[config.mk]
export PLATFORM = ihp-sg13g2
export DESIGN_NAME = mips_fetch_stage
export DESIGN_NICKNAME = d
export VERILOG_FILES = /design/src/rtl/mips_fetch_stage.sv
export SDC_FILE = /design/constraint.sdc
export NUM_CORES = 1
export LEC_CHECK = 0
export BUFFER_PORTS_ARGS = -buffer_cell sg13g2_buf_4
export CAP_MARGIN = 20
export CELL_PAD_IN_SITES_DETAIL_PLACEMENT = 1
export CELL_PAD_IN_SITES_GLOBAL_PLACEMENT = 1
export CORE_ASPECT_RATIO = 0.8
export CORE_MARGIN = 20
export CORE_UTILIZATION = 46
export DETAILED_ROUTE_END_ITERATION = 8
export GPL_TIMING_DRIVEN = 0
export PLACE_DENSITY = 0.84
export RECOVER_POWER = 25
export SLEW_MARGIN = 0
export SYNTH_ARGS = -nofsm -noshare
export SYNTH_HDL_FRONTEND = slang
export SYNTH_SLANG_ARGS = --single-unit
[constraint.sdc]
create_clock -name ctrl -period 1.8 [get_ports ctrl]
set_input_delay 0.09 -clock ctrl [delete_from_list [all_inputs] [get_ports ctrl]]
set_output_delay 0.09 -clock ctrl [all_outputs]
set_load 0.1 [all_outputs]
[src/rtl/mips_fetch_stage.sv]
`timescale 1ns/1ps
package mips_fetch_pkg;
    typedef struct packed {
        logic clk;
        logic rst;
    } Data_Control_T;
endpackage

// MIPS fetch: owns the fetch PC, drives a registered-address ROM, buffers words in out + skid registers.
// Latency: a word is on out two rising edges after its fetch is issued; sustains one instruction per cycle.
// Backpressure: out_ready low holds the outputs, catches the in-flight word in skid, and stops issue.
module mips_fetch_stage
    import mips_fetch_pkg::*;
#(
    parameter int              ADDR_W     = 32,
    parameter int              ROM_ADDR_W = 6,
    parameter logic [ADDR_W-1:0] RESET_PC = '0
) (
    input  Data_Control_T          ctrl,
    output logic [ROM_ADDR_W-1:0]  rom_addr,
    input  logic [31:0]            rom_data,
    input  logic                   redirect,
    input  logic [ADDR_W-1:0]      redirect_addr,
    output logic                   out_valid,
    input  logic                   out_ready,
    output logic [31:0]            out_inst,
    output logic [ADDR_W-1:0]      out_pc,
    output logic [ADDR_W-1:0]      out_pc4
);
    localparam logic [ADDR_W-1:0] PC_STEP  = ADDR_W'(4);
    localparam logic [ADDR_W-1:0] PC_ALIGN = ~ADDR_W'(3);

    logic              clk;
    logic              rst;
    logic [ADDR_W-1:0] fpc;
    logic              req_valid;
    logic [ADDR_W-1:0] req_pc;
    logic              skid_valid;
    logic [31:0]       skid_inst;
    logic [ADDR_W-1:0] skid_pc;
    logic [ADDR_W-1:0] redir_pc;
    logic              out_free;
    logic              issue;

    assign clk      = ctrl.clk;
    assign rst      = ctrl.rst;
    assign redir_pc = redirect_addr & PC_ALIGN;
    assign rom_addr = redirect ? redirect_addr[ROM_ADDR_W+1:2] : fpc[ROM_ADDR_W+1:2];
    assign out_free = !out_valid || out_ready;
    // Hold off issue whenever the word it would fetch might find no free buffer slot.
    assign issue    = !skid_valid && !(out_valid && !out_ready && req_valid);
    assign out_pc4  = out_pc + PC_STEP;

    always_ff @(posedge clk or posedge rst) begin
        if (rst) begin
            fpc        <= RESET_PC;
            req_valid  <= 1'b0;
            req_pc     <= '0;
            out_valid  <= 1'b0;
            out_inst   <= '0;
            out_pc     <= '0;
            skid_valid <= 1'b0;
            skid_inst  <= '0;
            skid_pc    <= '0;
        end else if (redirect) begin
            out_valid  <= 1'b0;
            skid_valid <= 1'b0;
            req_valid  <= 1'b1;
            req_pc     <= redir_pc;
            fpc        <= redir_pc + PC_STEP;
        end else begin
            req_valid <= issue;
            if (issue) begin
                req_pc <= fpc;
                fpc    <= fpc + PC_STEP;
            end
            if (out_free) begin
                if (skid_valid) begin
                    out_valid  <= 1'b1;
                    out_inst   <= skid_inst;
                    out_pc     <= skid_pc;
                    skid_valid <= req_valid;
                    if (req_valid) begin
                        skid_inst <= rom_data;
                        skid_pc   <= req_pc;
                    end
                end else if (req_valid) begin
                    out_valid <= 1'b1;
                    out_inst  <= rom_data;
                    out_pc    <= req_pc;
                end else begin
                    out_valid <= 1'b0;
                end
            end else if (req_valid) begin
                skid_valid <= 1'b1;
                skid_inst  <= rom_data;
                skid_pc    <= req_pc;
            end
        end
    end
endmodule
Yosys cells after proc, flatten, opt, wreduce, memory -nomap -nowiden
Cells that the tools add are included.
{"block": "totals", "register_bits": 195, "in_bits": 68, "out_inout_bits": 103, "elab_cells": 52}
{"block": "op_classes", "add_sub_neg": 3, "n_eq_ne": 1, "n_mux": 24, "n_bitwise": 1, "reduce_logical": 14}
{"op": "$mux 32", "count": 14}
{"op": "$add 32x3->32 const B", "count": 3}
{"op": "$mux 1", "count": 9}
{"op": "$mux 6", "count": 1}
{"op": "$reduce_bool 2->1", "count": 3}
{"op": "$logic_not 1->1", "count": 4}
{"op": "$logic_and 1x1->1", "count": 3}
{"op": "$reduce_and 3->1", "count": 1}
{"op": "$reduce_bool 3->1", "count": 1}
{"op": "$ne 2x2->1 const B", "count": 1}
{"op": "$reduce_and 2->1", "count": 1}
{"op": "$logic_or 1x1->1", "count": 1}
{"op": "$not 1->1", "count": 1}

Depth between registers and ports, before layout
Gate-level depths: netlist of run 1.
{"block": "logic_depth", "word_depth": 7, "mapped_depth": 11, "mapped_depth_nobuf": 6}

Least setup slack after synthesis of run 1
OpenSTA, ideal clock, no wires.
{"block": "synth_path", "path_type": "reg-to-output", "start": "register out_pc[2]", "end": "output out_pc4[27]", "arrival_time_ps": 2269, "required_time_ps": 1710, "slack_ps": -559, "path_stages_with_launch": 10, "path_buffers": 3, "path_cell_list": "dfrbpq_1 -> buf_8 -> nand4_1 -> buf_4 -> nor4_2 -> nand4_1 -> nor2_2 -> buf_8 -> and4_1 -> xor2_1"}
{"block": "synth_between", "elab_chain_len": 1}
{"element": "start: declaration", "line_no": "27", "text": "output logic [ADDR_W-1:0] out_pc,"}
{"element": "start signal: assignment", "line_no": "81", "text": "out_pc <= skid_pc;"}
{"element": "start signal: assignment", "line_no": "90", "text": "out_pc <= req_pc;"}
{"element": "$add 32x3->32", "line_no": "52", "text": "assign out_pc4 = out_pc + PC_STEP;"}
{"element": "end: declaration", "line_no": "28", "text": "output logic [ADDR_W-1:0] out_pc4"}
Every way passes these cells.

Worst setup path in the final report of run 1
{"block": "layout_path", "start": "register out_pc[8]", "end": "output out_pc4[31]"}
The elaborated chain is that of the path after synthesis.

==> flow_summary_export.csv, run 1 <==
group,metric,value,unit
drt,drtAntennaViolNets,0,
yosys,synthSimpleGateAreaFrac,0.1811,
min_path,hold_start,"redirect_addr[18]",
yosys,synth-xor-area-share,0.05436,
yosys,synth_mux_area_frac,0.09736,
yosys,ys_types,36,
drt,wire_per_inst,55.08,µm
floorplanning,dieArea,56370,µm²
global_routing,grt_pass1_vias,11788,
placement,routabilityCongestion,0.5711,
yosys,synth_comb_area_leader,"simple AND/OR/NAND/NOR gates",
sta,maxSlewHeadroom,0.8134,
floorplanning,start_util,0.4774,
placement,place_hpwl,33820,µm
outcome,outcome,"complete, but fails checks",
yosys,synth_warnings,1,
sta,fin_tns_setup,-6.704,ns
sta,rsz0062_at_grt,"true",
cells_and_area,nFillCells,2093,
global_routing,grt_max_degree,17,
cts,cts_tree,"built",
yosys,synth_compound_area_frac,0.1032,
sta,clock.fmax,425.3,MHz
global_routing,antenna_found_initial,0,
power_and_ir_drop,p_total,0.02971,W
yosys,syn_area,17890,µm²
drt,drc,0,
floorplanning,die_w,260.5,µm
cells_and_area,fin_area,28720,µm²
outcome,violations,"max-fanout violations, negative setup slack",
yosys,synth_seq_area_share,0.5121,
cts,worstSkewPairLatency,0.39,ns
min_path,hp-class,"primary input to register",
power_and_ir_drop,p_per_area,1034,nW/µm²
setup_path,worstSetupPathType,"register to output port",
yosys,postSynthCellCount,1005,
sta,hold_viol_final,0,
power_and_ir_drop,peakVddDrop,0.02626,V
placement,io_buffer_count,161,
yosys,ys.flop_type,"dfrbpq_1",
floorplanning,taps,0,
sta,layout_worst_path_cycle_share,1.306,
cts,clk_pin_slew,0.04,ns
sta,period_minus_slack,2.351,ns
sta,finalWorstSetupSlack,-0.5512,ns
setup_path,crit_path_end_kind,"output port",
global_routing,grt-ovfl-total,0,
floorplanning,core,37480,µm²
cells_and_area,n_antenna_cell,0,
global_routing,grt_pass1_wl,112600,µm
yosys,ys_ff_latch,187,
floorplanning,pin_count,171,
cells_and_area,layout_commonest_cell,"inv_8",
setup_path,critPathArrivalTime,2.26,ns
yosys,syn_area_per_cell,17.80,µm²
setup_path,crit_path_start_kind,"register",
cells_and_area,drive_above_1_share,0.3383,
drt,firstDrtPassIters,5,
sta,worstMarginPinSlew,0.4679,ns
setup_path,cp_max_fo,3,
floorplanning,rows,45,
sta,final_max_slew_viol_count,0,
cells_and_area,nNetsFinal,1681,
setup_path,required,1.71,ns
cells_and_area,final_cell_mix,"inv_8 (192), dfrbpq_1 (169), buf_1 (163)",
job,maxCapViolations,0,
placement,dpl-instance-area,20750,µm²
drt,num_vias,12767,
sta,drv_fanout,2,
drt,drt_iter0_drc,1531,
sta,skew,0.008487,ns
setup_path,crit_start,"out_pc[8]",
drt,vias_per_cell,7.852,
setup_path,reg2reg_from,"fpc[2]",
cells_and_area,areaGrowthSynthToFinish,60.55,%
global_routing,grt_use_total,0.1854,
floorplanning,die_h,216.4,µm
sta,setup_viol,31,
drt,wl,89570,µm
sta,hold_slack,0.05965,ns
power_and_ir_drop,p_leak,671.4,nW
## metrics by stage
stage	setup WS [ns]	utilization	instances
after floorplan	-0.3236	-	1008
after global placement	-0.07972	0.5414	1169
after detailed placement	-0.8106	0.5536	1232
after CTS	-0.3010	0.7647	1608
after global routing	-0.6692	0.7664	1626
final	-0.5512	0.7664	1626
## cells by family (layout without fill, tap and decap cells)
kind of cell	Yosys count	after routing
flip-flops	187	187
XOR/XNOR	67	67
AND/OR/NAND/NOR	352	352
multiplexers	96	96
AO/OA/AOI/OAI	199	199
other	1	4
buffers and inverters	103	721
## flip-flops by register name, indices dropped and copies added (netlist names)
register and cells:
out_inst 32, skid_inst 32, fpc 30, out_pc 30
req_pc 30, skid_pc 30, out_valid 1, req_valid 1
skid_valid 1
## final cells by class
cell class	count	area, µm²	share of cell area
multi-input cells	714	7949	0.2768
plain buffers	77	747.5	0.02603
clock buffers	103	3045	0.1060
repair buffers	323	4131	0.1438
inverters	21	116.1	0.004043
clock inverters	197	3511	0.1222
tie cells	4	29.03	0.001011
flip-flops and latches	187	9194	0.3201
## Yosys cell counts (2+ instances only)
| cell | number | area share |
|---|---|---|
| nor2b_1 | 78 | 0.040 |
| buf_2 | 21 | 0.011 |
| nand2_2 | 3 | 0.0018 |
| buf_8 | 6 | 0.0079 |
| nor4_1 | 7 | 0.0043 |
| a21o_1 | 6 | 0.0043 |
| and3_1 | 2 | 0.0014 |
| nand3_1 | 25 | 0.013 |
| a22oi_1 | 5 | 0.0030 |
| buf_4 | 5 | 0.0041 |
| buf_1 | 48 | 0.019 |
| xor2_1 | 36 | 0.029 |
| or2_1 | 7 | 0.0035 |
| dfrbpq_1 | 187 | 0.51 |
| nor2_2 | 2 | 0.0012 |
| nand2_1 | 48 | 0.019 |
| nor3_1 | 16 | 0.0081 |
| a21oi_1 | 163 | 0.083 |
| nand4_1 | 18 | 0.011 |
| nor4_2 | 12 | 0.015 |
| nand3b_1 | 10 | 0.0071 |
| or4_1 | 2 | 0.0016 |
| and2_1 | 5 | 0.0025 |
| a221oi_1 | 2 | 0.0016 |
| o21ai_1 | 23 | 0.012 |
| mux2_1 | 96 | 0.097 |
| xnor2_1 | 31 | 0.025 |
| inv_1 | 21 | 0.0064 |
| nor3_2 | 3 | 0.0027 |
| nand2b_1 | 9 | 0.0046 |
| nor2_1 | 99 | 0.040 |
| and4_1 | 5 | 0.0041 |
## power breakdown
part,switching [W],internal (W)
Combinational,0.00352,0.00141
Sequential,0.000703,0.00838
Clock,0.00809,0.00760
Total,0.0123,0.0174
## critical path: stages, from the launching register on
cell,delay [ns]
dfrbpq_2,0.20
nand3_1,0.17
buf_4,0.15
nor3_2,0.16
nand3_1,0.28
nor3_2,0.24
buf_1,0.14
nand4_1,0.20
xnor2_1,0.18
buf_8,0.15
## per-layer routing
layer | part of all wire | GRT usage | vias up | wire (µm)
Metal3 | 0.37 | 0.2406 | 1392 | 32870
Metal1 | - | - | 4840 | -
Metal5 | 0.0029 | 0.001211 | - | 263
Metal2 | 0.47 | 0.4871 | 6493 | 41890
Metal4 | 0.16 | 0.04507 | 42 | 14550
## path summary, 6_finish.rpt
path | slack, ns | cells past startpoint | endpoint
worst max register to register | -0.10 | 10 | fpc[26]
worst min register to register | 0.32 | 2 | skid_pc[2]
worst min-delay path | 0.06 | 4 | fpc[18]
max in group asynchronous | 0.71 | 4 | skid_pc[12]
worst max-delay path | -0.55 | 9 | out_pc4[31]
min in group asynchronous | 1.04 | 4 | skid_inst[5]
## timing repair
item | 4_1_cts | 5_1_grt
setup endpoints to repair | 167 | 131
pin swaps | 22 | 23
setup buffers | 31 | 29
endpoints found under the hold margin | 80 | 0
resized for setup | 73 | 56
hold buffers | 49 | 0
Power figures use the tool's default switching activity.
==> run 2: changes to the inputs <==
--- a/config.mk
+++ b/config.mk
@@ -11,11 +11,12 @@
 export CELL_PAD_IN_SITES_GLOBAL_PLACEMENT = 1
 export CORE_ASPECT_RATIO = 0.8
 export CORE_MARGIN = 20
-export CORE_UTILIZATION = 46
+export CORE_UTILIZATION = 47
+export CTS_BUF_LIST = sg13g2_buf_2
 export DETAILED_ROUTE_END_ITERATION = 8
 export GPL_TIMING_DRIVEN = 0
-export PLACE_DENSITY = 0.84
-export RECOVER_POWER = 25
+export PLACE_DENSITY = 0.85
+export RECOVER_POWER = 100
 export SLEW_MARGIN = 0
 export SYNTH_ARGS = -nofsm -noshare
 export SYNTH_HDL_FRONTEND = slang
==> flow_summary_export.csv, run 2 (same netlist as run 1, synthesis figures left out) <==
group,metric,value,unit
outcome,outcome,"complete, but fails checks",
outcome,violations,"max-fanout violations, negative setup slack",
sta,drv_fanout,2,
global_routing,grt_use_total,0.1785,
cells_and_area,layout_commonest_cell,"inv_8",
setup_path,critPathArrivalTime,2.21,ns
sta,finalWorstSetupSlack,-0.5035,ns
cells_and_area,reg_top3,"out_inst x32, skid_inst x32",
setup_path,crit_path_start_kind,"register",
setup_path,worstSetupPathType,"register to output port",
placement,io_buffer_count,161,
floorplanning,dieArea,55370,µm²
drt,drt_iter0_drc,1427,
setup_path,r2r_slack,-0.10,ns
drt,vias_per_cell,7.520,
drt,drc,0,
job,maxCapViolations,0,
drt,wl,81790,µm
setup_path,reg2reg_from,"fpc[3]",
cts,clk_pin_slew,0.11,ns
global_routing,grt-ovfl-total,0,
placement,routabilityCongestion,0.5448,
sta,layout_worst_path_cycle_share,1.280,
setup_path,worst_r2r_path_depth,11,
sta,skew,0.04486,ns
drt,num_vias,12273,
setup_path,crit_path_end_kind,"output port",
sta,worstMarginPinSlew,0.6640,ns
setup_path,cp_max_fo,6,
cells_and_area,final_cell_mix,"inv_8 (192), dfrbpq_1 (168), buf_1 (163)",
global_routing,antenna_found_initial,0,
cells_and_area,n_antenna_cell,0,
setup_path,required,1.71,ns
floorplanning,rows,45,
floorplanning,taps,0,
sta,maxSlewHeadroom,0.7352,
drt,drtAntennaViolNets,0,
global_routing,grt_pass1_vias,11590,
floorplanning,die_w,258.1,µm
placement,place_hpwl,33880,µm
sta,hold_viol_final,0,
sta,clock.fmax,434.1,MHz
power_and_ir_drop,p_leak,715.1,nW
sta,hold_slack,0.03538,ns
floorplanning,pin_count,171,
sta,period_minus_slack,2.304,ns
drt,wire_per_inst,50.12,µm
cts,worstSkewPairLatency,0.51,ns
floorplanning,die_h,214.5,µm
global_routing,grt_max_degree,17,
global_routing,grt_pass1_wl,106100,µm
cells_and_area,nNetsFinal,1689,
power_and_ir_drop,peakVddDrop,0.02138,V
drt,firstDrtPassIters,5,
min_path,hold_path_depth,5,
min_path,hp-class,"primary input to register",
min_path,worst_hold_path.endpoint,"req_pc[6]",
setup_path,r2r-end,"fpc[21]",
cells_and_area,areaGrowthSynthToFinish,49.47,%
min_path,hold_start,"redirect_addr[6]",
floorplanning,start_util,0.4826,
cts,cts_tree,"built",
sta,setup_viol,51,
power_and_ir_drop,p_per_area,962.3,nW/µm²
placement,place_ws,-0.5804,ns
floorplanning,core,37070,µm²
sta,rsz0062_at_grt,"true",
cells_and_area,drive_above_1_share,0.3352,
sta,final_max_slew_viol_count,0,
## run 2: cell types whose count changed in the layout (fill, tap and decap cells not counted), moves of 4 or more
cell | previous run | this run
buf_2 | 43 | 145
buf_8 | 96 | 36
buf_16 | 35 | 3
buf_4 | 117 | 103
dlygate4sd3_1 | 49 | 59
nor3_1 | 7 | 12
nor3_2 | 12 | 7
nor2_1 | 92 | 96
nor2_2 | 9 | 5
## run 2: how the worst max path moves through the flow
stage / from / slack (ns) / end / cells after the start
after detailed placement: redirect / -0.58 / req_pc[11] / 13
final: out_pc[7] / -0.50 / out_pc4[27] / 10
after floorplan: out_pc[2] / -0.32 / out_pc4[27] / 9
after global placement: out_pc[2] / -0.07 / out_pc4[27] / 10
after CTS: out_pc[2] / -0.33 / out_pc4[27] / 10
after global routing: out_pc[7] / -0.66 / out_pc4[31] / 8
## run 2: final cells by class
class,count,area [µm²]
clock inverter,197,3511
clock buffer,101,894.5
buffer,77,743.9
multi-input combinational,714,7947
tie,4,29.03
inverter,21,116.1
fill,2205,10330
sequential,187,9195
timing repair buffer,331,4304
## run 2: repair_timing
item,4_1_cts,5_1_grt
endpoints found under the setup margin,131,143
pin swaps,21,17
gates resized for setup,62,68
endpoints found under the hold margin,106,2
hold buffers,57,2
setup buffers,83,25
## run 2: per-stage QoR
step / total power [W] / util / TNS [ns] / instances / instance area, µm²
2_1_floorplan: 0.01259 / - / -2.872 / 1008 / 17950
3_3_place_gp: 0.01377 / 0.5474 / -0.07739 / 1169 / 20290
3_5_place_dp: 0.01393 / 0.5597 / -49.61 / 1232 / 20750
4_1_cts: 0.02409 / 0.7168 / -3.989 / 1611 / 26570
5_1_grt: 0.02629 / 0.7214 / -12.94 / 1632 / 26740
6_report: 0.02573 / 0.7214 / -8.290 / 1632 / 26740
## run 2: metal layers
layer | up-vias | track usage | routed length [µm]
Metal5 | - | 0.0006289 | 268
Metal1 | 4820 | - | -
Metal3 | 1238 | 0.2369 | 29940
Metal2 | 6173 | 0.4709 | 38620
Metal4 | 42 | 0.03549 | 12960
## run 2: critical path, stage by stage (launching register included)
cell and delay [ns]:
dfrbpq_2 0.27, nand3_1 0.12, buf_4 0.12, nor4_2 0.22
nand4_1 0.14, buf_4 0.12, nor2_2 0.10, buf_8 0.11
and4_1 0.17, xor2_1 0.17, buf_8 0.15
## run 2: report_power, final
group,switching [W],internal (W)
logic,0.00342,0.00147
clock network,0.00719,0.00472
registers,0.000650,0.00829
==> run 3: changes to the inputs <==
==> constraint.sdc (replaced) <==
create_clock -name ctrl -period 1.8 [get_ports ctrl]
set_input_delay 0.18 -clock ctrl [delete_from_list [all_inputs] [get_ports ctrl]]
set_output_delay 0.18 -clock ctrl [all_outputs]
set_load 0.1 [all_outputs]
==> flow_summary_export.csv, run 3 (same netlist as run 1, synthesis figures left out) <==
group,metric,value,unit
global_routing,grt_pass1_wl,106900,µm
setup_path,required,1.62,ns
sta,rsz0062_at_grt,"true",
floorplanning,pin_count,171,
floorplanning,rows,45,
drt,num_vias,12337,
setup_path,crit_cells,11,
floorplanning,die_h,214.5,µm
setup_path,crit_path_end_kind,"output port",
cells_and_area,drive_above_1_share,0.3145,
global_routing,grt_max_degree,17,
setup_path,r2r-end,"out_inst[18]",
setup_path,slowest_stage,"dfrbpq_2",
setup_path,critPathArrivalTime,2.27,ns
cts,worstSkewPairLatency,0.51,ns
sta,layout_worst_path_cycle_share,1.359,
drt,firstDrtPassIters,5,
global_routing,grt-ovfl-total,0,
floorplanning,start_util,0.4826,
min_path,hold_start,"redirect_addr[19]",
drt,wl,81110,µm
setup_path,reg2reg_from,"skid_valid",
setup_path,cpMostUsedCell,"buf_8",
sta,hold_viol_final,0,
outcome,violations,"max-fanout violations, negative setup slack",
sta,hold_slack,0.06810,ns
cells_and_area,fin_cells,1609,
cells_and_area,fin_area,26460,µm²
power_and_ir_drop,p_total,0.02671,W
drt,vias_per_cell,7.667,
cts,cts_tree,"built",
global_routing,grt_pass1_vias,11628,
setup_path,worstSetupPathType,"register to output port",
cells_and_area,reg_top3,"out_inst x32, skid_inst x32",
sta,clock.fmax,408.8,MHz
sta,drv_fanout,2,
sta,fin_tns_setup,-12.46,ns
power_and_ir_drop,peakVddDrop,0.01435,V
sta,worstMarginPinSlew,0.6758,ns
sta,maxSlewHeadroom,0.7305,
drt,drtAntennaViolNets,0,
sta,skew,0.05324,ns
cells_and_area,areaGrowthSynthToFinish,47.90,%
cts,clk_pin_slew,0.10,ns
drt,drc,0,
global_routing,grt_use_total,0.1803,
drt,drt_iter0_drc,1487,
placement,io_buffer_count,161,
placement,dpl.cell_count,1232,
placement,place_hpwl,33940,µm
setup_path,crit_chain,"nand4_1 -> buf_4 -> buf_8 -> nor4_2 -> nand4_1 -> buf_2 -> nor2_2 -> buf_8 -> and4_1 -> xor2_1 -> buf_8",
cells_and_area,final_cell_mix,"inv_8 (192), buf_1 (181), dfrbpq_1 (168)",
job,maxCapViolations,0,
floorplanning,taps,0,
outcome,outcome,"complete, but fails checks",
setup_path,r2r_slack,-0.15,ns
min_path,hp-class,"primary input to register",
setup_path,worst_r2r_path_depth,8,
sta,period_minus_slack,2.446,ns
setup_path,worstSetupEndpoint,"out_pc4[27]",
placement,routabilityCongestion,0.5456,
power_and_ir_drop,p_per_area,1009,nW/µm²
setup_path,cpPeakStageDelay,0.24,ns
setup_path,cp_max_fo,2,
setup_path,worst-path-buf-inv,5,
drt,wire_per_inst,50.41,µm
cells_and_area,layout_commonest_cell,"inv_8",
setup_path,cpLargestDelayFamily,"simple AND/OR/NAND/NOR gates",
sta,finalWorstSetupSlack,-0.6462,ns
cells_and_area,n_antenna_cell,0,
cells_and_area,nFillCells,2238,
floorplanning,die_w,258.1,µm
floorplanning,dieArea,55370,µm²
placement,dpl-instance-area,20750,µm²
cells_and_area,nNetsFinal,1667,
sta,setup_viol,87,
setup_path,crit_start,"out_pc[5]",
floorplanning,core,37070,µm²
sta,final_max_slew_viol_count,0,
global_routing,antenna_found_initial,1,
setup_path,crit_path_start_kind,"register",
power_and_ir_drop,p_leak,729.6,nW
[run 3: cell count changes in the layout (fill, tap and decap cells not counted), sizes merged]
cell,before,now
buf,450,435
dlygate4sd3,59,51
[run 3: worst min-delay path, delay by kind of cell]
kind      cells  cell delay, ns
mux           1            0.11
xor+xnor      1            0.09
buf+inv       1            0.12
[run 3: power by group]
group          total [W]  internal [W]  switching [W]
clock network     0.0129       0.00568        0.00719
registers        0.00895       0.00827       0.000681
logic            0.00489       0.00151        0.00338
total             0.0267        0.0155         0.0112
[run 3: routing by layer]
layer	routed length, µm	vias up	track usage
Metal3	29070	1312	0.2365
Metal1	-	4777	-
Metal2	39050	6217	0.4705
Metal4	12830	31	0.04531
Metal5	161	-	0.0001258
[run 3: stage by stage]
| step | util | setup WS [ns] |
|---|---|---|
| 6_report | 0.7138 | -0.6462 |
| 5_1_grt | 0.7138 | -0.7693 |
| 4_1_cts | 0.7164 | -0.5185 |
| 3_5_place_dp | 0.5599 | -0.8558 |
| 3_3_place_gp | 0.5476 | -0.2160 |
| 2_1_floorplan | - | -0.4136 |
[run 3: area by class of cell]
cell class	count	area (µm²)	area share
tie	4	29.03	0.001097
buffer	77	740.3	0.02798
multi-input combinational	714	7894	0.2984
sequential	187	9195	0.3475
clock buffer	100	818.3	0.03093
inverter	21	116.1	0.004389
timing repair buffer	309	4155	0.1570
clock inverter	197	3511	0.1327
[run 3: timing repair]
| item | in CTS | in global routing |
|---|---|---|
| endpoints found under the setup margin | 151 | 148 |
| hold buffers | 50 | 1 |
| pin swaps | 23 | 26 |
| resized for setup | 69 | 56 |
| setup buffers | 89 | 25 |
| endpoints found under the hold margin | 82 | 1 |
[run 3: how the worst min path moves through the flow]
stage / endpoint / depth (start not counted) / slack (ns)
after floorplan: fpc[5] / 2 / 0.26
after global placement: fpc[5] / 2 / 0.27
after detailed placement: fpc[5] / 2 / 0.28
after CTS: req_pc[18] / 4 / 0.007
after global routing: req_pc[3] / 3 / 0.02
final: fpc[19] / 3 / 0.07
